Note: the PDK is modified. The flow below ran on IHP SG13G2 with a modified .lib file, in which the cells' delays, pin capacitances and power were randomly rescaled. The results are therefore not those of the original IHP SG13G2. The other PDK files (.lef, .gds, wire RC) are unchanged.

### src/rtl/div39_pkg.sv
`default_nettype none
// ============================================================================
//  Module   : div39_pkg
//  Brief    : Shared constants and state encoding for the 39-bit restoring
//             divider (width default, iteration count, counter width).
//  Revision : 1.0 - initial release
// ============================================================================
package div39_pkg;

  // MSB index of every data bus; operands are WIDTH_DEFAULT+1 = 39 bits
  localparam int WIDTH_DEFAULT = 38;
  // One quotient bit per iteration
  localparam int ITER          = WIDTH_DEFAULT + 1;
  // Iteration counter width, enough to hold ITER-1
  localparam int CNT_W         = 6;

  typedef enum logic [1:0] {
    IDLE = 2'd0,
    RUN  = 2'd1,
    DONE = 2'd2
  } state_t;

endpackage : div39_pkg
`default_nettype wire

### src/rtl/div39_restoring_if.sv
`default_nettype none
// ============================================================================
//  Module   : div39_restoring_if
//  Brief    : Request/response valid-ready bundle of the restoring divider.
//             The master side drives operands and accepts results.
//  Revision : 1.0 - initial release
// ============================================================================
interface div39_restoring_if
  import div39_pkg::*;
#(
  parameter int WIDTH = WIDTH_DEFAULT
);

  logic             in_valid;
  logic             in_ready;
  logic [WIDTH:0]   dividend;
  logic [WIDTH:0]   divisor;
  logic             out_valid;
  logic             out_ready;
  logic [WIDTH:0]   quotient;
  logic [WIDTH:0]   remainder;
  logic             div_zero;

  modport master (
    output in_valid, dividend, divisor, out_ready,
    input  in_ready, out_valid, quotient, remainder, div_zero
  );

  modport slave (
    input  in_valid, dividend, divisor, out_ready,
    output in_ready, out_valid, quotient, remainder, div_zero
  );

endinterface : div39_restoring_if
`default_nettype wire

### src/rtl/div39_step.sv
`default_nettype none
// ============================================================================
//  Module   : div39_step
//  Brief    : One restoring-division step: trial subtraction R' - D done as
//             R' + ~D + 1; keeps R' when the subtraction borrows.
//  Revision : 1.0 - initial release
// ============================================================================
module div39_step
  import div39_pkg::*;
#(
  parameter int WIDTH = WIDTH_DEFAULT
) (
  input  logic [WIDTH+1:0] r_shift,
  input  logic [WIDTH:0]   d,
  output logic [WIDTH+1:0] r_next,
  output logic             q_bit,
  output logic             borrow
);

  localparam logic [WIDTH+2:0] C_ONE = {{(WIDTH+2){1'b0}}, 1'b1};

  logic [WIDTH+2:0] sum;
  logic             carry;

  // Two's-complement trial subtraction with an extra carry bit; no carry out means R' < D
  always_comb begin
    sum    = {1'b0, r_shift} + {1'b0, ~{1'b0, d}} + C_ONE;
    carry  = sum[WIDTH+2];
    borrow = ~carry;
    q_bit  = carry;
    r_next = carry ? sum[WIDTH+1:0] : r_shift;
  end

endmodule : div39_step
`default_nettype wire

### src/rtl/div39_restoring.sv
`default_nettype none
// ============================================================================
//  Module   : div39_restoring
//  Brief    : Iterative unsigned restoring divider, one quotient bit per clock,
//             MSB first. One operation in flight, valid/ready on both sides.
//  Revision : 1.0 - initial release
// ============================================================================
module div39_restoring
  import div39_pkg::*;
#(
  parameter int WIDTH = WIDTH_DEFAULT
) (
  input  wire               clk,
  input  wire               rst,
  div39_restoring_if.slave  bus
);

  localparam logic [CNT_W-1:0] C_LAST_CNT = CNT_W'(WIDTH);
  localparam logic [CNT_W-1:0] C_CNT_ONE  = CNT_W'(1);

  state_t             state_q, state_d;
  logic [CNT_W-1:0]   cnt_q,   cnt_d;
  logic [WIDTH:0]     n_q,     n_d;     // dividend, shifted left so the next bit is the MSB
  logic [WIDTH:0]     d_q,     d_d;     // divisor latched at accept
  logic [WIDTH+1:0]   r_q,     r_d;     // partial remainder
  logic [WIDTH:0]     qw_q,    qw_d;    // quotient under construction
  logic [WIDTH:0]     quo_q,   quo_d;   // published quotient
  logic [WIDTH:0]     rem_q,   rem_d;   // published remainder
  logic               dz_q,    dz_d;    // published divide-by-zero flag

  logic [WIDTH+1:0]   r_shift;
  logic [WIDTH+1:0]   step_r;
  logic               step_q;
  logic               step_borrow;

  // Bring in the next dividend bit: R' = {R[WIDTH:0], N-bit}
  always_comb begin
    r_shift = (r_q << 1) | {{(WIDTH+1){1'b0}}, n_q[WIDTH]};
  end

  div39_step #(
    .WIDTH   (WIDTH)
  ) u_step (
    .r_shift (r_shift),
    .d       (d_q),
    .r_next  (step_r),
    .q_bit   (step_q),
    .borrow  (step_borrow)
  );

  // Next-state, datapath and result-register update for the divide sequence
  always_comb begin
    state_d = state_q;
    cnt_d   = cnt_q;
    n_d     = n_q;
    d_d     = d_q;
    r_d     = r_q;
    qw_d    = qw_q;
    quo_d   = quo_q;
    rem_d   = rem_q;
    dz_d    = dz_q;

    case (state_q)
      IDLE: begin
        if (bus.in_valid) begin
          n_d  = bus.dividend;
          d_d  = bus.divisor;
          r_d  = '0;
          qw_d = '0;
          cnt_d = '0;
          if (bus.divisor == '0) begin
            // Zero divisor needs no iterations: publish the fixed result at once
            state_d = DONE;
            quo_d   = '1;
            rem_d   = bus.dividend;
            dz_d    = 1'b1;
          end else begin
            state_d = RUN;
          end
        end
      end

      RUN: begin
        n_d   = n_q << 1;
        r_d   = step_r;
        qw_d  = (qw_q << 1) | {{WIDTH{1'b0}}, step_q};
        cnt_d = cnt_q + C_CNT_ONE;
        if (cnt_q == C_LAST_CNT) begin
          // Remainder is always below D, so it fits the narrower output bus
          state_d = DONE;
          quo_d   = qw_d;
          rem_d   = r_d[WIDTH:0];
          dz_d    = 1'b0;
        end
      end

      DONE: begin
        if (bus.out_ready) begin
          state_d = IDLE;
        end
      end

      default: begin
        state_d = IDLE;
      end
    endcase
  end

  // State and datapath registers with synchronous reset
  always_ff @(posedge clk) begin
    if (rst) begin
      state_q <= IDLE;
      cnt_q   <= '0;
      n_q     <= '0;
      d_q     <= '0;
      r_q     <= '0;
      qw_q    <= '0;
      quo_q   <= '0;
      rem_q   <= '0;
      dz_q    <= 1'b0;
    end else begin
      state_q <= state_d;
      cnt_q   <= cnt_d;
      n_q     <= n_d;
      d_q     <= d_d;
      r_q     <= r_d;
      qw_q    <= qw_d;
      quo_q   <= quo_d;
      rem_q   <= rem_d;
      dz_q    <= dz_d;
    end
  end

  assign bus.in_ready  = (state_q == IDLE);
  assign bus.out_valid = (state_q == DONE);
  assign bus.quotient  = quo_q;
  assign bus.remainder = rem_q;
  assign bus.div_zero  = dz_q;

endmodule : div39_restoring
`default_nettype wire
### src/flat_wrapper.sv
// flat-port wrapper written by rule: the top's interface ports become plain ports
module div39_restoring_flat import div39_pkg::*;
#(
  parameter int WIDTH = WIDTH_DEFAULT
)
  (clk, rst, bus_in_valid, bus_dividend, bus_divisor, bus_out_ready, bus_in_ready, bus_out_valid, bus_quotient, bus_remainder, bus_div_zero);
  div39_restoring_if #(.WIDTH(WIDTH)) bus_i ();
  input  wire clk;
  input  wire rst;
  input wire logic [$bits(bus_i.in_valid)-1:0] bus_in_valid;
  input wire logic [$bits(bus_i.dividend)-1:0] bus_dividend;
  input wire logic [$bits(bus_i.divisor)-1:0] bus_divisor;
  input wire logic [$bits(bus_i.out_ready)-1:0] bus_out_ready;
  output wire logic [$bits(bus_i.in_ready)-1:0] bus_in_ready;
  output wire logic [$bits(bus_i.out_valid)-1:0] bus_out_valid;
  output wire logic [$bits(bus_i.quotient)-1:0] bus_quotient;
  output wire logic [$bits(bus_i.remainder)-1:0] bus_remainder;
  output wire logic [$bits(bus_i.div_zero)-1:0] bus_div_zero;
  assign bus_i.in_valid = bus_in_valid;
  assign bus_i.dividend = bus_dividend;
  assign bus_i.divisor = bus_divisor;
  assign bus_i.out_ready = bus_out_ready;
  assign bus_in_ready = bus_i.in_ready;
  assign bus_out_valid = bus_i.out_valid;
  assign bus_quotient = bus_i.quotient;
  assign bus_remainder = bus_i.remainder;
  assign bus_div_zero = bus_i.div_zero;
  div39_restoring #(.WIDTH(WIDTH)) u_core (.clk(clk), .rst(rst), .bus(bus_i));
endmodule
### config.mk
export PLATFORM = ihp-sg13g2
export DESIGN_NAME = div39_restoring_flat
export DESIGN_NICKNAME = d
export VERILOG_FILES = /design/src/rtl/div39_pkg.sv /design/src/rtl/div39_restoring_if.sv /design/src/rtl/div39_step.sv /design/src/rtl/div39_restoring.sv /design/src/flat_wrapper.sv
export SDC_FILE = /design/constraint.sdc
export NUM_CORES = 1
export LEC_CHECK = 0
export BUFFER_PORTS_ARGS = -buffer_cell sg13g2_buf_4
export CORE_ASPECT_RATIO = 0.5
export CORE_MARGIN = 24
export CORE_UTILIZATION = 64
export DETAILED_ROUTE_END_ITERATION = 8
export LIB_FILES = /design/modified/sg13g2_stdcell_typ_1p20V_25C.lib
export MAX_ROUTING_LAYER = Metal4
export PLACE_DENSITY = 0.95
export SLEW_MARGIN = 10
export SYNTH_ARGS = -nofsm -noshare
export SYNTH_HDL_FRONTEND = slang
export SYNTH_SLANG_ARGS = --single-unit
export TNS_END_PERCENT = 30
### constraint.sdc
create_clock -name clk -period 4.8 [get_ports clk]
set_input_delay 0.24 -clock clk [delete_from_list [all_inputs] [get_ports clk]]
set_output_delay 0.24 -clock clk [all_outputs]
set_load 0.03 [all_outputs]
### ihp-sg13g2_excerpts/config.mk
# From ihp-sg13g2/config.mk (excerpt)
# The design's config.mk overrides what is set with ?=.
export DONT_USE_CELLS += \
sg13g2_lgcp_1 \
sg13g2_sighold \
sg13g2_slgcp_1 \
sg13g2_dfrbp_2
export IO_PLACER_V ?= Metal2
export IO_PLACER_H ?= Metal3
export CORE_MARGIN ?= 17.5
export PLACE_DENSITY ?= 0.65
export MIN_ROUTING_LAYER    ?= Metal2
export MAX_ROUTING_LAYER    ?= Metal5
### ihp-sg13g2_excerpts/tech.lef
# From ihp-sg13g2/lef/sg13g2_tech.lef (excerpt)
LAYER Metal1
  TYPE ROUTING ;
  DIRECTION HORIZONTAL ;
  PITCH 0.42 ;
  WIDTH 0.16 ;
END Metal1
LAYER Metal2
  TYPE ROUTING ;
  DIRECTION VERTICAL ;
  PITCH 0.48 ;
  WIDTH 0.20 ;
END Metal2
LAYER Metal3
  TYPE ROUTING ;
  DIRECTION HORIZONTAL ;
  PITCH 0.42 ;
  WIDTH 0.20 ;
END Metal3
LAYER Metal4
  TYPE ROUTING ;
  DIRECTION VERTICAL ;
  PITCH 0.48 ;
  WIDTH 0.20 ;
END Metal4
LAYER Metal5
  TYPE ROUTING ;
  DIRECTION HORIZONTAL ;
  PITCH 0.42 ;
  WIDTH 0.20 ;
END Metal5
# From ihp-sg13g2/lef/sg13g2_stdcell.lef (excerpt)
SITE CoreSite
  CLASS CORE ;
  SIZE 0.48 BY 3.78 ;
END CoreSite
### ihp-sg13g2_excerpts/setRC.tcl
# From ihp-sg13g2/setRC.tcl (excerpt)
# Resistance in kohm and capacitance in pF, per um of wire. Final timing uses extracted values instead.
set_layer_rc -layer Metal2 -resistance 2.53519E-03 -capacitance 1.69121E-04
set_layer_rc -layer Metal3 -resistance 1.54329E-03 -capacitance 1.82832E-04
set_layer_rc -layer Metal4 -resistance 6.31424E-04 -capacitance 1.66454E-04
set_layer_rc -layer Metal5 -resistance 6.84051E-04 -capacitance 8.57431E-05
set_wire_rc -signal -resistance 2.07259E-03 -capacitance 1.73072E-04
set_wire_rc -clock -resistance 2.48603E-03 -capacitance 1.44812E-04
### ihp-sg13g2_excerpts/modified/cells.lib
/* Modified .lib (not the original IHP SG13G2 values) */
/* An excerpt, not the whole library; the values are the modified ones that the flow read. It holds,
   for a selection of cell families, the type with the most instances after synthesis of the first
   run. It also covers part of the worst setup path after layout of the first run. Delay tables are
   given for some arcs of that path, cut to the rows and columns near its slews and loads. Of an
   arc's conditions, only those that set its delay on the path are kept. The other tables are
   samples, cut to their first index points. Everything else is left out. */
/* /design/modified/sg13g2_stdcell_typ_1p20V_25C.lib (modified) */
library (sg13g2_stdcell_typ_1p20V_25C) {
  delay_model : table_lookup;
  capacitive_load_unit (1,pf);
  leakage_power_unit : "1pW";
  time_unit : "1ns";
  voltage_unit : "1V";
  input_threshold_pct_fall : 50;
  input_threshold_pct_rise : 50;
  nom_voltage : 1.2;
  output_threshold_pct_fall : 50;
  output_threshold_pct_rise : 50;
  slew_lower_threshold_pct_fall : 20;
  slew_lower_threshold_pct_rise : 20;
  slew_upper_threshold_pct_fall : 80;
  slew_upper_threshold_pct_rise : 80;
  power_lut_template (POWER_7x7ds1) {
    variable_1 : input_transition_time;
    variable_2 : total_output_net_capacitance;
  }
  lu_table_template (TIMING_DELAY_7x7ds1) {
    variable_1 : input_net_transition;
    variable_2 : total_output_net_capacitance;
  }
  power_lut_template (passive_POWER_7x1ds1) {
    variable_1 : input_transition_time;
  }
  cell (sg13g2_a21oi_1) {
    area : 9.072;
    cell_leakage_power : 44.646;
    pin (Y) {
      direction : "output";
      function : "!((A1*A2)+B1)";
      internal_power () {
        related_pin : "B1";
        rise_power (POWER_7x7ds1) {
          index_1 ("0.0186, 0.0966");
          index_2 ("0.001, 0.0234, 0.039");
          values ( \
            "0.00306464, 0.00367611, 0.0036197", \
            "0.00298341, 0.00333601, 0.00340165" \
          );
        }
      }
    }
    pin (A1) {
      direction : "input";
      capacitance : 0.00313448;
    }
    pin (A2) {
      direction : "input";
      capacitance : 0.00317147;
    }
    pin (B1) {
      direction : "input";
      capacitance : 0.00299342;
    }
  }
  cell (sg13g2_a221oi_1) {
    area : 14.5152;
    pin (Y) {
      direction : "output";
      function : "!((A1*A2)+(B1*B2)+C1)";
      timing () {
        related_pin : "A2";
        timing_sense : negative_unate;
        timing_type : combinational;
        when : "(A1 * B1 * !B2 * !C1)";
        cell_rise (TIMING_DELAY_7x7ds1) {
          index_1 ("0.0966, 0.174, 0.3294, 0.6408, 1.263");
          index_2 ("0.001, 0.0234");
          values ( \
            "0.19951, 0.468736", \
            "0.227063, 0.500117", \
            "0.268304, 0.556822", \
            "0.323512, 0.652079", \
            "0.384312, 0.7933" \
          );
        }
      }
    }
    pin (A1) {
      direction : "input";
      capacitance : 0.00308521;
    }
    pin (A2) {
      direction : "input";
      capacitance : 0.00312257;
    }
    pin (B1) {
      direction : "input";
      capacitance : 0.00304151;
    }
    pin (B2) {
      direction : "input";
      capacitance : 0.00314141;
    }
    pin (C1) {
      direction : "input";
      capacitance : 0.00297014;
    }
  }
  cell (sg13g2_and2_1) {
    area : 9.072;
    cell_leakage_power : 83.9421;
    pin (X) {
      direction : "output";
      function : "(A*B)";
      timing () {
        related_pin : "A";
        timing_sense : positive_unate;
        timing_type : combinational;
        cell_rise (TIMING_DELAY_7x7ds1) {
          index_1 ("0.0186, 0.0966");
          index_2 ("0.001, 0.0234, 0.039");
          values ( \
            "0.0908276, 0.185062, 0.244935", \
            "0.134927, 0.230496, 0.290265" \
          );
        }
      }
    }
    pin (A) {
      direction : "input";
      capacitance : 0.00269511;
    }
    pin (B) {
      direction : "input";
      capacitance : 0.00268829;
    }
  }
  cell (sg13g2_buf_1) {
    area : 7.2576;
    cell_leakage_power : 45.23;
    pin (X) {
      direction : "output";
      function : "A";
      timing () {
        related_pin : "A";
        timing_sense : positive_unate;
        timing_type : combinational;
        cell_rise (TIMING_DELAY_7x7ds1) {
          index_1 ("0.0186, 0.0966");
          index_2 ("0.001, 0.0234");
          values ( \
            "0.0417488, 0.0968646", \
            "0.0696984, 0.125352" \
          );
        }
      }
    }
    pin (A) {
      direction : "input";
      capacitance : 0.00203705;
    }
  }
  cell (sg13g2_dfrbpq_1) {
    area : 48.9888;
    cell_leakage_power : 260.363;
    pin (Q) {
      direction : "output";
      function : "IQ";
      timing () {
        related_pin : "CLK";
        timing_sense : non_unate;
        timing_type : rising_edge;
        cell_fall (TIMING_DELAY_7x7ds1) {
          index_1 ("0.0186, 0.0966");
          index_2 ("0.0234, 0.039, 0.0648");
          values ( \
            "0.273945, 0.319288, 0.394125", \
            "0.323377, 0.3689, 0.443698" \
          );
        }
      }
    }
    pin (CLK) {
      direction : "input";
      capacitance : 0.00304665;
      internal_power () {
        rise_power (passive_POWER_7x1ds1) {
          index_1 ("0.0186, 0.0966, 0.174");
          values ( \
            "0.0109363, 0.0105539, 0.01058" \
          );
        }
      }
    }
    pin (D) {
      direction : "input";
      capacitance : 0.00156158;
    }
    pin (RESET_B) {
      direction : "input";
      capacitance : 0.00559533;
    }
    ff (IQ,IQN) {
      clear : "RESET_B'";
      clocked_on : "CLK";
      next_state : "D";
    }
  }
  cell (sg13g2_inv_1) {
    area : 5.4432;
    cell_leakage_power : 34.0217;
    pin (Y) {
      direction : "output";
      function : "!(A)";
      timing () {
        related_pin : "A";
        timing_sense : negative_unate;
        timing_type : combinational;
        cell_rise (TIMING_DELAY_7x7ds1) {
          index_1 ("0.0186, 0.0966, 0.174");
          index_2 ("0.001, 0.0234");
          values ( \
            "0.0197421, 0.081501", \
            "0.0382401, 0.122284", \
            "0.0474809, 0.154589" \
          );
        }
      }
    }
    pin (A) {
      direction : "input";
      capacitance : 0.00249468;
    }
  }
  cell (sg13g2_mux2_1) {
    area : 18.144;
    cell_leakage_power : 160.12;
    pin (X) {
      direction : "output";
      function : "(!S*A0)+(S*A1)";
      timing () {
        related_pin : "A0";
        timing_sense : positive_unate;
        timing_type : combinational;
        cell_rise (TIMING_DELAY_7x7ds1) {
          index_1 ("0.0186, 0.0966");
          index_2 ("0.001, 0.0234");
          values ( \
            "0.0816506, 0.154637", \
            "0.118354, 0.191684" \
          );
        }
      }
    }
    pin (A0) {
      direction : "input";
      capacitance : 0.00280836;
    }
    pin (A1) {
      direction : "input";
      capacitance : 0.00291346;
    }
    pin (S) {
      direction : "input";
      capacitance : 0.00510081;
    }
  }
  cell (sg13g2_nand2_1) {
    area : 7.2576;
    cell_leakage_power : 47.1224;
    pin (Y) {
      direction : "output";
      function : "!(A*B)";
      internal_power () {
        related_pin : "B";
        rise_power (POWER_7x7ds1) {
          index_1 ("0.0186, 0.0966, 0.174");
          index_2 ("0.001, 0.0234");
          values ( \
            "0.00174552, 0.00187754", \
            "0.00160901, 0.00175573", \
            "0.00171311, 0.00170054" \
          );
        }
      }
    }
    pin (A) {
      direction : "input";
      capacitance : 0.00277049;
    }
    pin (B) {
      direction : "input";
      capacitance : 0.002859;
    }
  }
  cell (sg13g2_nand4_1) {
    area : 10.8864;
    pin (Y) {
      direction : "output";
      function : "!(A*B*C*D)";
      timing () {
        related_pin : "B";
        timing_sense : negative_unate;
        timing_type : combinational;
        cell_fall (TIMING_DELAY_7x7ds1) {
          index_1 ("0.174, 0.3294, 0.6408");
          index_2 ("0.001, 0.0234, 0.039");
          values ( \
            "0.182547, 0.49232, 0.687984", \
            "0.224625, 0.579588, 0.783419", \
            "0.283849, 0.724416, 0.952244" \
          );
        }
      }
    }
    pin (A) {
      direction : "input";
      capacitance : 0.00275619;
    }
    pin (B) {
      direction : "input";
      capacitance : 0.00288993;
    }
    pin (C) {
      direction : "input";
      capacitance : 0.00290791;
    }
    pin (D) {
      direction : "input";
      capacitance : 0.00287937;
    }
  }
  cell (sg13g2_nor2_1) {
    area : 7.2576;
    cell_leakage_power : 36.4863;
    pin (Y) {
      direction : "output";
      function : "!(A+B)";
    }
    pin (A) {
      direction : "input";
      capacitance : 0.00252376;
    }
    pin (B) {
      direction : "input";
      capacitance : 0.00242282;
    }
  }
  cell (sg13g2_nor3_2) {
    area : 16.3296;
    pin (Y) {
      direction : "output";
      function : "!(A+B+C)";
      timing () {
        related_pin : "A";
        timing_sense : negative_unate;
        timing_type : combinational;
        cell_rise (TIMING_DELAY_7x7ds1) {
          index_1 ("0.0966, 0.174, 0.3294");
          index_2 ("0.001, 0.0468, 0.078");
          values ( \
            "0.139489, 0.44375, 0.646335", \
            "0.161369, 0.475704, 0.678348", \
            "0.188944, 0.53332, 0.739264" \
          );
        }
      }
    }
    pin (A) {
      direction : "input";
      capacitance : 0.00478054;
    }
    pin (B) {
      direction : "input";
      capacitance : 0.00477399;
    }
    pin (C) {
      direction : "input";
      capacitance : 0.00462464;
    }
  }
  cell (sg13g2_o21ai_1) {
    area : 9.072;
    cell_leakage_power : 96.2464;
    pin (Y) {
      direction : "output";
      function : "!((A1+A2)*B1)";
      timing () {
        related_pin : "A1";
        timing_sense : negative_unate;
        timing_type : combinational;
        cell_rise (TIMING_DELAY_7x7ds1) {
          index_1 ("0.0186, 0.0966, 0.174");
          index_2 ("0.001, 0.0234, 0.039");
          values ( \
            "0.106278, 0.355567, 0.526265", \
            "0.151604, 0.407091, 0.578238", \
            "0.181076, 0.451186, 0.62296" \
          );
        }
      }
    }
    pin (A1) {
      direction : "input";
      capacitance : 0.00340527;
    }
    pin (A2) {
      direction : "input";
      capacitance : 0.00337401;
    }
    pin (B1) {
      direction : "input";
      capacitance : 0.00324173;
    }
  }
  cell (sg13g2_or3_1) {
    area : 12.7008;
    cell_leakage_power : 53.6461;
    pin (X) {
      direction : "output";
      function : "(A+B+C)";
      timing () {
        related_pin : "A";
        timing_sense : positive_unate;
        timing_type : combinational;
        cell_rise (TIMING_DELAY_7x7ds1) {
          index_1 ("0.0186, 0.0966, 0.174");
          index_2 ("0.001, 0.0234, 0.039");
          values ( \
            "0.0600375, 0.122943, 0.163594", \
            "0.0980611, 0.161334, 0.201947", \
            "0.123912, 0.1882, 0.228778" \
          );
        }
      }
    }
    pin (A) {
      direction : "input";
      capacitance : 0.00274988;
    }
    pin (B) {
      direction : "input";
      capacitance : 0.00267929;
    }
    pin (C) {
      direction : "input";
      capacitance : 0.00254726;
    }
  }
  cell (sg13g2_tiehi) {
    area : 7.2576;
    cell_leakage_power : 24.3878;
    pin (L_HI) {
      direction : "output";
      function : "1";
    }
  }
  cell (sg13g2_xnor2_1) {
    area : 14.5152;
    cell_leakage_power : 120.756;
    pin (Y) {
      direction : "output";
      function : "!(A^B)";
      timing () {
        related_pin : "B";
        timing_sense : positive_unate;
        timing_type : combinational;
        when : "A";
        cell_fall (TIMING_DELAY_7x7ds1) {
          index_1 ("0.0186, 0.0966, 0.174, 0.3294");
          index_2 ("0.001, 0.0234");
          values ( \
            "0.0841697, 0.190932", \
            "0.121631, 0.231217", \
            "0.145955, 0.256895", \
            "0.180829, 0.294856" \
          );
        }
      }
    }
    pin (A) {
      direction : "input";
      capacitance : 0.00607153;
    }
    pin (B) {
      direction : "input";
      capacitance : 0.00549537;
    }
  }
}
# results with the modified .lib
# Yosys cells after proc, flatten, opt, wreduce, memory -nomap -nowiden
# Index checks and enable logic that the tools add are counted.
# totals
output_inout_bits	81
ff_bits	242
inputBits	82
# op_classes
muxes	26
add_sub_neg	3
eq_ne	7
bitwise	3
n_reduce_logical	7
# op_table
op	n
two-way mux 39 bit	9
one-hot mux 39 bit (2 select lines)	4
one-hot mux 38 bit (2 select lines)	1
adder 40 x 40 -> 41 bit	1
adder 41 x 1 -> 41 bit (second input constant)	1
inverter 39 -> 40 bit	1
OR 40 x 1 -> 40 bit	1
logical NOT 39 bit	1
OR 39 x 1 -> 39 bit	1
two-way mux 38 bit	1
one-hot mux 6 bit (2 select lines)	1
two-way mux 2 bit	4
adder 6 x 1 -> 6 bit (second input constant)	1
== test 6 bit (second input constant)	1
two-way mux 6 bit	1
one-hot mux 2 bit (3 select lines)	1
!= test 2 x 1 -> 1 bit (second input constant)	2
!= test 2 bit (second input constant)	2
AND reduction 2 bit	2
AND reduction 4 bit	1
two-way mux 1 bit	3
AND reduction 3 bit	1
== test 2 x 1 -> 1 bit (second input constant)	1
== test 2 bit (second input constant)	1
other kinds (3)	3

# Depth between registers and ports, before layout
# Gate-level depths: netlist of the first run.
# logic_depth
depth_word	6
ltp_mapped	19
mapped_depth_nobuf	13

# Hierarchy
# Synthesis of the first run repeated with hierarchy kept, for this count alone.
# unflattened
hier_cells	1647
hier_area_um2	24919.0
# by_module_without_submodules
mod	instances	cells_per_inst	area_each_um2
div39_restoring	1	1140	19966.0
div39_step	1	507	4953.0

# Worst setup path after synthesis of the first run
# OpenSTA, ideal clock, no wires.
# synth_timing
kind	register to register
start	register u_core.d_q[0]
end	register u_core.rem_q[29], in the netlist u_core.bus.remainder[29]
path_buffers	1
period_less_slack_ns	3.057
stages_incl_launch_ff	15
path_slack_ns	1.743
t_arrival_ns	2.862
required_ns	4.604
path_cell_list	dfrbpq_1 -> nor2b_2 -> a221oi_1 -> o21ai_1 -> a21o_1 -> nand4_1 -> buf_1 -> a221oi_1 -> nor4_1 -> nor3_2 -> a21oi_2 -> o21ai_1 -> a21oi_1 -> xnor2_1 -> a221oi_1
# synth_via
elab_chain_cells	6
# synth_rtl
item	line_no	rtl
start, declared	div39_restoring.sv:24	logic [WIDTH:0] d_q, d_d;
start signal, assigned	div39_restoring.sv:115	d_q <= '0;
start signal, assigned	div39_restoring.sv:125	d_q <= d_d;
inverter 39 -> 40 bit	div39_step.sv:27	sum = {1'b0, r_shift} + {1'b0, ~{1'b0, d}} + C_ONE;
adder 40 x 40 -> 41 bit	div39_step.sv:27	
adder 41 x 1 -> 41 bit	div39_step.sv:27	
two-way mux 39 bit	div39_step.sv:31	r_next = carry ? sum[WIDTH+1:0] : r_shift;
two-way mux 39 bit	div39_restoring.sv:88	if (cnt_q == C_LAST_CNT) begin
one-hot mux 39 bit (2 select lines)	div39_restoring.sv:63	case (state_q)
end signal, assigned	div39_restoring.sv:129	rem_q <= rem_d;
end, declared	div39_restoring.sv:28	logic [WIDTH:0] rem_q, rem_d;
# Every way passes these cells. The select of a mux whose other input is x is not followed.
# A chain may end at the register's enable or synchronous reset.

# Worst setup path in the final report of the first run
# layout_timing
start	register u_core.r_q[11]
end	register u_core.rem_q[29], in the netlist u_core.bus.remainder[29]
# layout_via
elab_chain_cells	6
# layout_rtl
item	line_no	rtl
start, declared	div39_restoring.sv:25	logic [WIDTH+1:0] r_q, r_d;
start signal, assigned	div39_restoring.sv:126	r_q <= r_d;
OR 40 x 1 -> 40 bit	div39_restoring.sv:38	r_shift = (r_q << 1) | {{(WIDTH+1){1'b0}}, n_q[WIDTH]};
adder 40 x 40 -> 41 bit	div39_step.sv:27	
adder 41 x 1 -> 41 bit	div39_step.sv:27	
two-way mux 39 bit	div39_step.sv:31	
two-way mux 39 bit	div39_restoring.sv:88	
one-hot mux 39 bit (2 select lines)	div39_restoring.sv:63	
# Every way passes these cells. The select of a mux whose other input is x is not followed.

# Cells and area after synthesis of the first run, for the excerpt's cell types
# synth_cells_by_type
cell	n	area_um2
nand2_1	263	1908.7
dfrbpq_1	242	11855.3
a21oi_1	191	1732.8
buf_1	155	1124.9
nor2_1	131	950.7
o21ai_1	85	771.1
inv_1	73	397.4
xnor2_1	53	769.3
a221oi_1	48	696.7
and2_1	37	335.7
nand4_1	14	152.4
mux2_1	5	90.7
or3_1	5	63.5
nor3_2	3	49.0
tiehi	1	7.3
other types (18)	347	3585.1
total	1653	24490.6

# Cell delays on the worst setup path of the routed design of the first run
# With extracted wires. A load is pins plus wire; the timer also models wire resistance, so a delay can differ from the table's value at that load.
# layout_path_start
kind	register to register
launch_clock_arrival_ns	0.2300
# layout_arcs
cell	arc	edge_in_out	wire_delay_in_ns	in_slew_ns	fanout	output_load_pF	arc_delay_ns
dfrbpq_1	CLK to Q	rise to fall	0.0000	0.0211	6	0.0408	0.3255
nor2b_1	B_N to Y	fall to fall	0.0012	0.1704	1	0.0042	0.1766
a221oi_1	B2 to Y	fall to rise	0.0000	0.0627	2	0.0107	0.2824
o21ai_1	A2 to Y	rise to fall	0.0001	0.2621	2	0.0098	0.2213
a221oi_1	B2 to Y	fall to rise	0.0001	0.1566	2	0.0129	0.3513
nand4_1	B to Y	rise to fall	0.0002	0.3026	4	0.0256	0.5926
a221oi_1	A2 to Y	fall to rise	0.0004	0.5088	5	0.0214	0.5830
nor4_1	B to Y	rise to fall	0.0004	0.4710	1	0.0062	0.2313
nor3_2	A to Y	fall to rise	0.0001	0.1647	3	0.0208	0.2936
a21oi_2	A2 to Y	rise to fall	0.0003	0.2485	2	0.0099	0.1670
o21ai_1	A1 to Y	fall to rise	0.0001	0.0981	1	0.0074	0.2258
a21oi_1	A1 to Y	rise to fall	0.0001	0.1844	1	0.0094	0.1831
xnor2_1	B to Y	fall to fall	0.0001	0.1296	2	0.0129	0.1905
a221oi_1	A2 to Y	fall to rise	0.0002	0.1249	1	0.0025	0.2278
# layout_capture
t_arrival_ns	4.2851
required_ns	4.8300
path_slack_ns	0.5450

# results with the modified .lib
==> run metrics, run 1 <==
final cycle utilization of the critical path 0.886; drt first pass iters 5; dominant synthesized flop cell dfrbpq_1; cell taking the most area after synthesis dfrbpq_1; die extent in y roughly 190 um; I/O pin cnt 163; Yosys top cell area share 0.484; Area growth syn-to-layout 23.2%; Synth Cell Area 24500 um^2; Setup crit start kind flip-flop; combinational power share 0.353; Post-Place Setup Slack roughly 0.8 ns; Root Buffer buf_8; switch share 0.315; complex-gate fraction of the synthesized area 0.165; cell with the most instances after synthesis nand2_1; RD Place Congestion 0.666; total wire length 57.9 mm; Post-Syn Instances 1653; share of layout cells above drive strength 1 0.101; Nets 2167; Slew @ Worst Pin 0.560 ns; Post-CTS Hold Buffers 0; power share of the clock group 0.221; Total Die Area just over 60000 um^2; worst setup margin 0.545 ns; Starting Density 0.670; Final Critical Period 4.26 ns; Peak VDD IR a little under 5 mV; post-cts resize count 0; Layout fillers 1320; port bufs ~160; CTS H-tree lvls 3; CP Max Fanout 6; # rows 35; critical path class flip-flop to flip-flop; Clock transition at path regs 0.02 ns; Layout Skew 0.00996 ns; final setup vio count 0; max-fanout violation count 0; crit path max-delay cell type nand4_1; Netlist cell types 33; core area 36600 um^2; Yosys reg bits roughly 240; DR iter-0 viols 1119; Skew-Pair Late Insertion Delay 0.24 ns; net switching power 2260 uW; Max Clock Freq 235 MHz; antenna fix cells 0; post-synthesis xor/xnor area fraction 0.0462; setup bufs post-CTS 0; Via Count 13200; LEAKAGE between 0.2 and 0.3 uW; Post-Layout Cell Count 2085; die width 325 um; Synth area leaders dfrbpq_1 (48%), nand2_1 (7.8%), a21oi_1 (7.1%), buf_1 (4.6%), nor2_1 (3.9%); Max clock buf depth 3; routed len/inst 27.8 um; Inst Count DP 2043; post-synthesis sequential area ratio 0.484; Synthesis Warnings 1; RSZ-0062 raised after global routing false; antenna viol nets, final 0; hold_ws roughly 0.23 ns; Reg power frac 0.427; Mapped Avg Cell Area 14.8 um^2; initial antenna violation count 0; P_int 4920 uW; largest family of logic cells by synthesized area simple AND/OR/NAND/NOR gates; drc violations 0; Max-Cap Viols 0; mux contribution to synthesized area 0.00370; CP peak stage delay 0.59 ns; Final Hold Fails 0; Post-Route Setup TNS 0 ns; Crit. End Element flip-flop; Tapcells 0; Slew Viols, Final 0; worst endpoint required time 4.83 ns; Sink Count roughly 240; vias in the first global route 12900; status finished, final reports clean; first-pass GRT wire length 89.4 mm; gr usage total 0.171; Hold WC Path Type input port to flip-flop; grt ovf 0; arrival time worst endpoint 4.29 ns; TritonCTS clock tree built; most frequent CP cell a221oi_1; pin count of the biggest net entering global routing 9; via density per instance 6.32; dpl hpwl 43.5 mm; total CTS buffers 40; simple-gate portion of the synthesized area 0.236; Max-slew headroom 0.777; top cells by count, synth nand2_1 (263), dfrbpq_1 (242), a21oi_1 (191); sequence of cells on the critical path nor2b_1 -> a221oi_1 -> o21ai_1 -> a221oi_1 -> nand4_1 -> a221oi_1 -> nor4_1 -> nor3_2 -> a21oi_2 -> o21ai_1 -> a21oi_1 -> xnor2_1 -> a221oi_1; pwr dens 238 nW/um^2
logic make-up after synthesis:
family                    after synthesis
AOI/OAI and AO/OA                     398
xor gates and xnor gates               78
buffers and inverters                 234
DFF                                   242
muxes                                   5
other                                   1
and+or+nand+nor                       695
per-layer routing:
metal,share of wire,routed length (um),vias to the layer above,track usage
Metal2,0.51,29300,6034,0.317
Metal5,0,0,-,-
Metal1,-,-,6420,-
Metal4,0.073,4260,0,0.00671
Metal3,0.42,24300,718,0.184
worst paths after layout:
path	endpoint	depth (start not counted)	start	slack, ns
max	u_core.bus.remainder[29]	13	u_core.r_q[11]	0.54
min reg2reg	u_core.n_q[6]	2	u_core.n_q[6]	0.40
min	u_core.d_q[31]	3	bus_divisor[31]	0.23
max reg2reg	u_core.bus.remainder[29]	13	u_core.r_q[11]	0.54
area by class of cell:
class | count | area (um^2) | area share
flip-flops and latches | 242 | 11900 | 0.393
multi-input cells | 1176 | 11000 | 0.366
repair buffers | 310 | 3430 | 0.114
tie cells | 242 | 1760 | 0.0582
clock buffers | 41 | 1660 | 0.0552
inverters | 73 | 397 | 0.0132
clock inverters | 1 | 18.1 | 0.000602
power by group through the flow:
stage	logic [uW]	registers (uW)	clock network (uW)
after floorplan	1980	2970	0
after global placement	2330	3070	0
after detailed placement	2400	3070	0
after CTS	2470	3060	1580
after global routing	2760	3080	1650
final	2530	3060	1580
stage by stage:
| stage | area [um^2] | utilization | power (uW) |
|---|---|---|---|
| final | 30200 | 0.825 | 7180 |
| after global routing | 30200 | 0.825 | 7490 |
| after CTS | 30200 | 0.825 | 7110 |
| after detailed placement | 28500 | 0.779 | 5470 |
| after global placement | 28500 | 0.779 | 5400 |
| after floorplan | 26200 | - | 4950 |
flip-flops by register name, indices dropped and copies added, names as in the netlist:
name                  flops
u_core.qw_q              38
u_core.n_q               39
u_core.cnt_q              6
u_core.r_q               39
u_core.state_q            2
u_core.d_q               39
u_core.bus.remainder     39
u_core.bus.quotient      39
u_core.bus.div_zero       1
placed cells by master (no fill, tap or decap), types with 36 or more instances in the layout:
cell type  Yosys  layout
a221oi_1      48      48
buf_1        155     148
nor2_1       131     131
a21oi_1      191     191
inv_1         73      73
a22oi_1       52      52
xnor2_1       53      53
and2_1        37      37
nand2b_1      36      36
nor3_1       103     103
o21ai_1       85      85
nand2_1      263     263
dfrbpq_1     242     242
buf_4          1     162
tiehi          1     242
worst max-delay path, delay by kind of cell (launching register included):
kind | cells | cell delay, ns
flip-flops | 1 | 0.33
AND/OR/NAND/NOR | 4 | 1.29
AO/OA/AOI/OAI | 8 | 2.24
XOR/XNOR | 1 | 0.19
Power figures use the tool's default switching activity.
==> run 2, diff against run 1 <==
--- a/config.mk
+++ b/config.mk
@@ -6,9 +6,11 @@
 export NUM_CORES = 1
 export LEC_CHECK = 0
 export BUFFER_PORTS_ARGS = -buffer_cell sg13g2_buf_4
+export CELL_PAD_IN_SITES_DETAIL_PLACEMENT = 0
+export CELL_PAD_IN_SITES_GLOBAL_PLACEMENT = 1
 export CORE_ASPECT_RATIO = 0.5
 export CORE_MARGIN = 24
-export CORE_UTILIZATION = 64
+export CORE_UTILIZATION = 50
 export DETAILED_ROUTE_END_ITERATION = 8
 export LIB_FILES = /design/modified/sg13g2_stdcell_typ_1p20V_25C.lib
 export MAX_ROUTING_LAYER = Metal4
# results with the modified .lib
==> run 2 against run 1 <==
Against the previous run:
- cell count barely moved
- largest cell class unchanged
- worst hold slack got worse by 0.012 ns
- clock-buffer cell count did not move
- via count fell by 8.0%
- sequential power barely moved
- cell area rose by 0.64%
- critical path depth rose by 3
- first-iteration DRC count fell by 44%
- register-to-register slack improved by 0.10 ns
- combinational power barely moved
- global-route usage fell by 4.0 points
- die area rose by 22%
==> run metrics, run 2 (same netlist as run 1, synthesis figures left out) <==
status finished, final reports clean; Max clock buf depth 3; share of layout cells above drive strength 1 0.102; FF-to-FF setup slack 0.65 ns; Post-Layout Cell Count 2084; I/O pin cnt 163; combinational power share 0.343; Tapcells 0; hold_ws 0.216 ns; initial antenna violation count 0; gr usage total 0.131; Area growth syn-to-layout 23.9%; Skew-Pair Late Insertion Delay 0.21 ns; Layout fillers 2411; Slew @ Worst Pin 0.683 ns; antenna fix cells 0; Crit. End Element flip-flop; net switching power 2220 uW; port bufs ~160; design area 30400 um^2; die width 361 um; Final Critical Period roughly 4.2 ns; drc violations 0; post-cts resize count 0; Root Buffer buf_16; total wire length between 50 and 60 mm; Metal4 WL between 1 and 1.5 mm; crit path to u_core.bus.remainder[18]; via density per instance 5.81; final setup vio count 0; RSZ-0062 raised after global routing false; Max-Cap Viols 0; first-pass GRT wire length 84.5 mm; die extent in y 205 um; Max Clock Freq ~240 MHz; most frequent cells in the layout nand2_1 (263), dfrbpq_1 (242), tiehi (242); TritonCTS clock tree built; vias in the first global route 12700; drt first pass iters 4; CP Max Fanout 8; Peak VDD IR 10.6 mV; critical path class flip-flop to flip-flop; power share of the clock group 0.236; setup bufs post-CTS 0; FF-to-FF End u_core.bus.remainder[18]; Nets approximately 2200; switch share 0.305; Max-slew headroom 0.728; Hold WC Path Type input port to flip-flop; P_int 5070 uW; Sink Count 242; Starting Density 0.518; RD Place Congestion 0.661; total CTS buffers 40; Metal3 wire len roughly 25 mm; DR iter-0 viols slightly above 600; antenna viol nets, final 0; CTS H-tree lvls 3; Total Die Area 73800 um^2; max-fanout violation count 0; routed len/inst 26.1 um; core area 47300 um^2; Post-CTS Hold Buffers 0; arrival time worst endpoint around 4.2 ns; Metal2 Wirelength 28.0 mm; dpl hpwl 44.2 mm; Layout Skew 0.00666 ns; Post-Route Setup TNS 0 ns; Reg power frac 0.421; worst endpoint required time 4.83 ns; Setup crit start kind flip-flop; Via Count approximately 12000; # rows 40; final cycle utilization of the critical path 0.865; Slew Viols, Final 0; Inst Count DP 2040; pwr dens 240 nW/um^2; R2R Path Start u_core.r_q[22]; pin count of the biggest net entering global routing 9; most common library cell in the layout ignoring fill and taps nand2_1; grt ovf 0; Clock transition at path regs 0.02 ns; Critical path origin u_core.r_q[22]; placed instance area 28500 um^2; worst hold start rst; Worst R2R Path Depth 16; Final Hold Fails 0; LEAKAGE 0.541 uW
==> run 2: changes by cell type in the layout (fill, tap and decap cells not counted) <==
cell    delta
buf_2      +2
buf_8      -9
buf_1      -3
buf_16     +9
==> run 2: per-stage QoR <==
step	util	power, uW	setup slack (ns)
2_1_floorplan	-	4950	1.74
5_1_grt	0.642	7670	0.293
4_1_cts	0.641	7250	0.429
3_5_place_dp	0.601	5510	0.456
3_3_place_gp	0.601	5490	0.414
6_report	0.642	7290	0.648
==> run 2: cell type report <==
class / instances / area, um^2 / share of cell area
Sequential cell: 242 / 11900 / 0.391
Clock buffer: 41 / 1860 / 0.0613
Inverter: 73 / 397 / 0.0131
Tie cell: 242 / 1760 / 0.0579
Multi-Input combinational cell: 1176 / 11000 / 0.364
Timing Repair Buffer: 309 / 3420 / 0.113
Clock inverter: 1 / 18.1 / 0.000598
==> run 2: critical path: stages, from the launching register on <==
cell      delay (ns)
dfrbpq_1        0.29
nand2b_1        0.37
o21ai_1         0.19
a221oi_1        0.19
o21ai_1         0.41
nand2_1         0.39
nor4_1          0.31
a22oi_1         0.17
a221oi_1        0.26
o21ai_1         0.44
buf_2           0.17
buf_1           0.14
buf_1           0.11
nand2_1         0.08
xnor2_1         0.12
nand2_1         0.19
a21oi_1         0.13
==> run 2: metal layers <==
metal	track usage	part of all wire
Metal3	0.162	0.46
Metal5	-	0
Metal2	0.220	0.51
Metal4	0.00155	0.022
==> run 2: power groups by stage <==
stage	registers [uW]	logic [uW]	clock network, uW
detailed placement	3080	2430	0
floorplan	2970	1980	0
global route	3090	2780	1800
global placement	3080	2410	0
CTS	3070	2450	1730
finish	3070	2500	1720
==> run 2: worst min path at each step <==
stage / end / slack, ns / cells after the start
after floorplan: u_core.n_q[32] / 0.37 / 2
after global placement: u_core.n_q[36] / 0.38 / 2
after detailed placement: u_core.n_q[26] / 0.39 / 2
after CTS: u_core.qw_q[2] / 0.20 / 2
after global routing: u_core.qw_q[2] / 0.20 / 2
final: u_core.qw_q[2] / 0.22 / 2
==> run 3, diff against run 2 <==
--- a/config.mk
+++ b/config.mk
@@ -5,16 +5,17 @@
 export SDC_FILE = /design/constraint.sdc
 export NUM_CORES = 1
 export LEC_CHECK = 0
-export BUFFER_PORTS_ARGS = -buffer_cell sg13g2_buf_4
 export CELL_PAD_IN_SITES_DETAIL_PLACEMENT = 0
 export CELL_PAD_IN_SITES_GLOBAL_PLACEMENT = 1
 export CORE_ASPECT_RATIO = 0.5
 export CORE_MARGIN = 24
-export CORE_UTILIZATION = 50
+export CORE_UTILIZATION = 53
 export DETAILED_ROUTE_END_ITERATION = 8
+export DONT_BUFFER_PORTS = 1
 export LIB_FILES = /design/modified/sg13g2_stdcell_typ_1p20V_25C.lib
 export MAX_ROUTING_LAYER = Metal4
 export PLACE_DENSITY = 0.95
+export RECOVER_POWER = 50
 export SLEW_MARGIN = 10
 export SYNTH_ARGS = -nofsm -noshare
 export SYNTH_HDL_FRONTEND = slang
# results with the modified .lib
==> run 3 against run 2 <==
Against the previous run:
- clock skew is 0.0010 ns lower
- clock-buffer cell count is the same
- critical path type unchanged
- critical endpoint is now u_core.bus.remainder[33]
- cell count fell by 9.2%
==> run metrics, run 3 (same netlist as run 1, synthesis figures left out) <==
first-pass GRT wire length around 80 mm; R2R Path Start u_core.d_q[15]; CP top delay family compound AO/OA/AOI/OAI gates; die extent in y roughly 200 um; Tapcells 0; core area 44800 um^2; most frequent CP cell a21o_1; dpl hpwl 40.9 mm; total wire length 52.2 mm; I/O pin cnt 163; routed len/inst around 28 um; Max clock buf depth 3; LEAKAGE between 0.5 and 0.6 uW; Slew @ Worst Pin 0.739 ns; Post-CTS Hold Buffers 0; most common library cell in the layout ignoring fill and taps nand2_1; final cycle utilization of the critical path 0.902; critical path class flip-flop to flip-flop; max-fanout violation count 0; pin count of the biggest net entering global routing 206; power share of the clock group 0.239; grt ovf 0; gr usage total 0.132; Crit. End Element flip-flop; CP Max Fanout 8; total CTS buffers 40; CP peak stage delay 0.60 ns; Sink Count 242; Critical path origin u_core.d_q[15]; port bufs 0; most frequent cells in the layout nand2_1 (263), dfrbpq_1 (242), tiehi (242); vias in the first global route 12000; status finished, final reports clean; Root Buffer buf_16; arrival time worst endpoint 4.38 ns; setup bufs post-CTS 0; Metal4 Resource Use GR 0.000735; net switching power between 2000 and 2500 uW; die width 352 um; antenna viol nets, final 0; Clock transition at path regs 0.02 ns; RD Place Congestion 0.607; Slew Viols, Final 0; worst hold start rst; Peak VDD IR 5.89 mV; Setup crit start kind flip-flop; RSZ-0062 raised after global routing false; TritonCTS clock tree built; drc violations 0; DR iter-0 viols a little over 600; Layout Skew around 0.0056 ns; Final Hold Fails 0; Top Usage Layer GRT Metal2; crit path max-delay cell type o21ai_1; Post-Route Setup TNS 0 ns; CTS H-tree lvls 3; grt Metal2 use 0.224; share of layout cells above drive strength 1 0.0259; Area growth syn-to-layout 13.4%; via density per instance 6.10; Max Clock Freq 231 MHz; pwr dens 258 nW/um^2; post-layout util 0.620; antenna fix cells 0; Starting Density 0.547; Total Die Area a little over 70000 um^2; Nets 1974; worst endpoint required time roughly 4.9 ns; Hold WC Path Type input port to flip-flop; Max-slew headroom 0.705; post-cts resize count 0; P_int around 5000 uW; initial antenna violation count 0; Max-Cap Viols 0; sequence of cells on the critical path xor2_1 -> nor4_1 -> nand4_1 -> a21o_1 -> and3_2 -> a21o_1 -> a22oi_1 -> a221oi_1 -> o21ai_1 -> buf_1 -> buf_1 -> inv_1 -> nor3_1 -> mux2_1 -> a21o_1; hold_ws 0.147 ns; Final Critical Period 4.33 ns; Metal3 global-route usage 0.163; Reg power frac 0.427; final setup vio count 0; Skew-Pair Late Insertion Delay 0.21 ns; drt first pass iters 4; worst path buffer plus inverter count 3; # rows 39; combinational power share 0.335; switch share 0.302; Via Count 11500
==> run 3: changes by cell type in the layout (fill, tap and decap cells not counted), sizes merged <==
cell	before	now
buf	350	158
==> run 3: final timing paths <==
| path | endpoint | slack, ns | cells after the start |
|---|---|---|---|
| worst max-delay path | u_core.bus.remainder[33] | 0.47 | 15 |
| worst min-delay path | u_core.qw_q[18] | 0.15 | 1 |
| worst max register to register | u_core.bus.remainder[33] | 0.47 | 15 |
| worst min register to register | u_core.n_q[6] | 0.40 | 2 |
==> run 3: area by class of cell <==
cell class	instances	area (um^2)
fillers	2387	17000
multi-input cells	1176	11000
flip-flops and latches	242	11900
repair buffers	117	849
inverters	73	397
clock buffers	41	1860
clock inverters	1	18.1
tie cells	242	1760
==> run 3: metrics by stage <==
| stage | area (um^2) | power, uW | setup slack [ns] | cells |
|---|---|---|---|---|
| after floorplan | 26200 | 4950 | 1.74 | 1894 |
| after global placement | 25900 | 5400 | 0.792 | 1850 |
| after detailed placement | 25900 | 5420 | 0.640 | 1850 |
| after CTS | 27800 | 7160 | 0.556 | 1892 |
| after global routing | 27800 | 7580 | 0.197 | 1892 |
| final | 27800 | 7180 | 0.468 | 1892 |
==> run 3: power by group through the flow <==
stage	combinational, uW	clock, uW	sequential (uW)
floorplan	1980	0	2970
global placement	2320	0	3070
detailed placement	2340	0	3080
CTS	2370	1730	3060
global route	2690	1810	3080
finish	2400	1710	3060
==> run 3: routing by layer <==
| layer | vias to the layer above | wire [um] |
|---|---|---|
| Metal4 | 0 | 1070 |
| Metal1 | 6037 | - |
| Metal3 | 180 | 24100 |
| Metal5 | - | 0 |
| Metal2 | 5331 | 27100 |
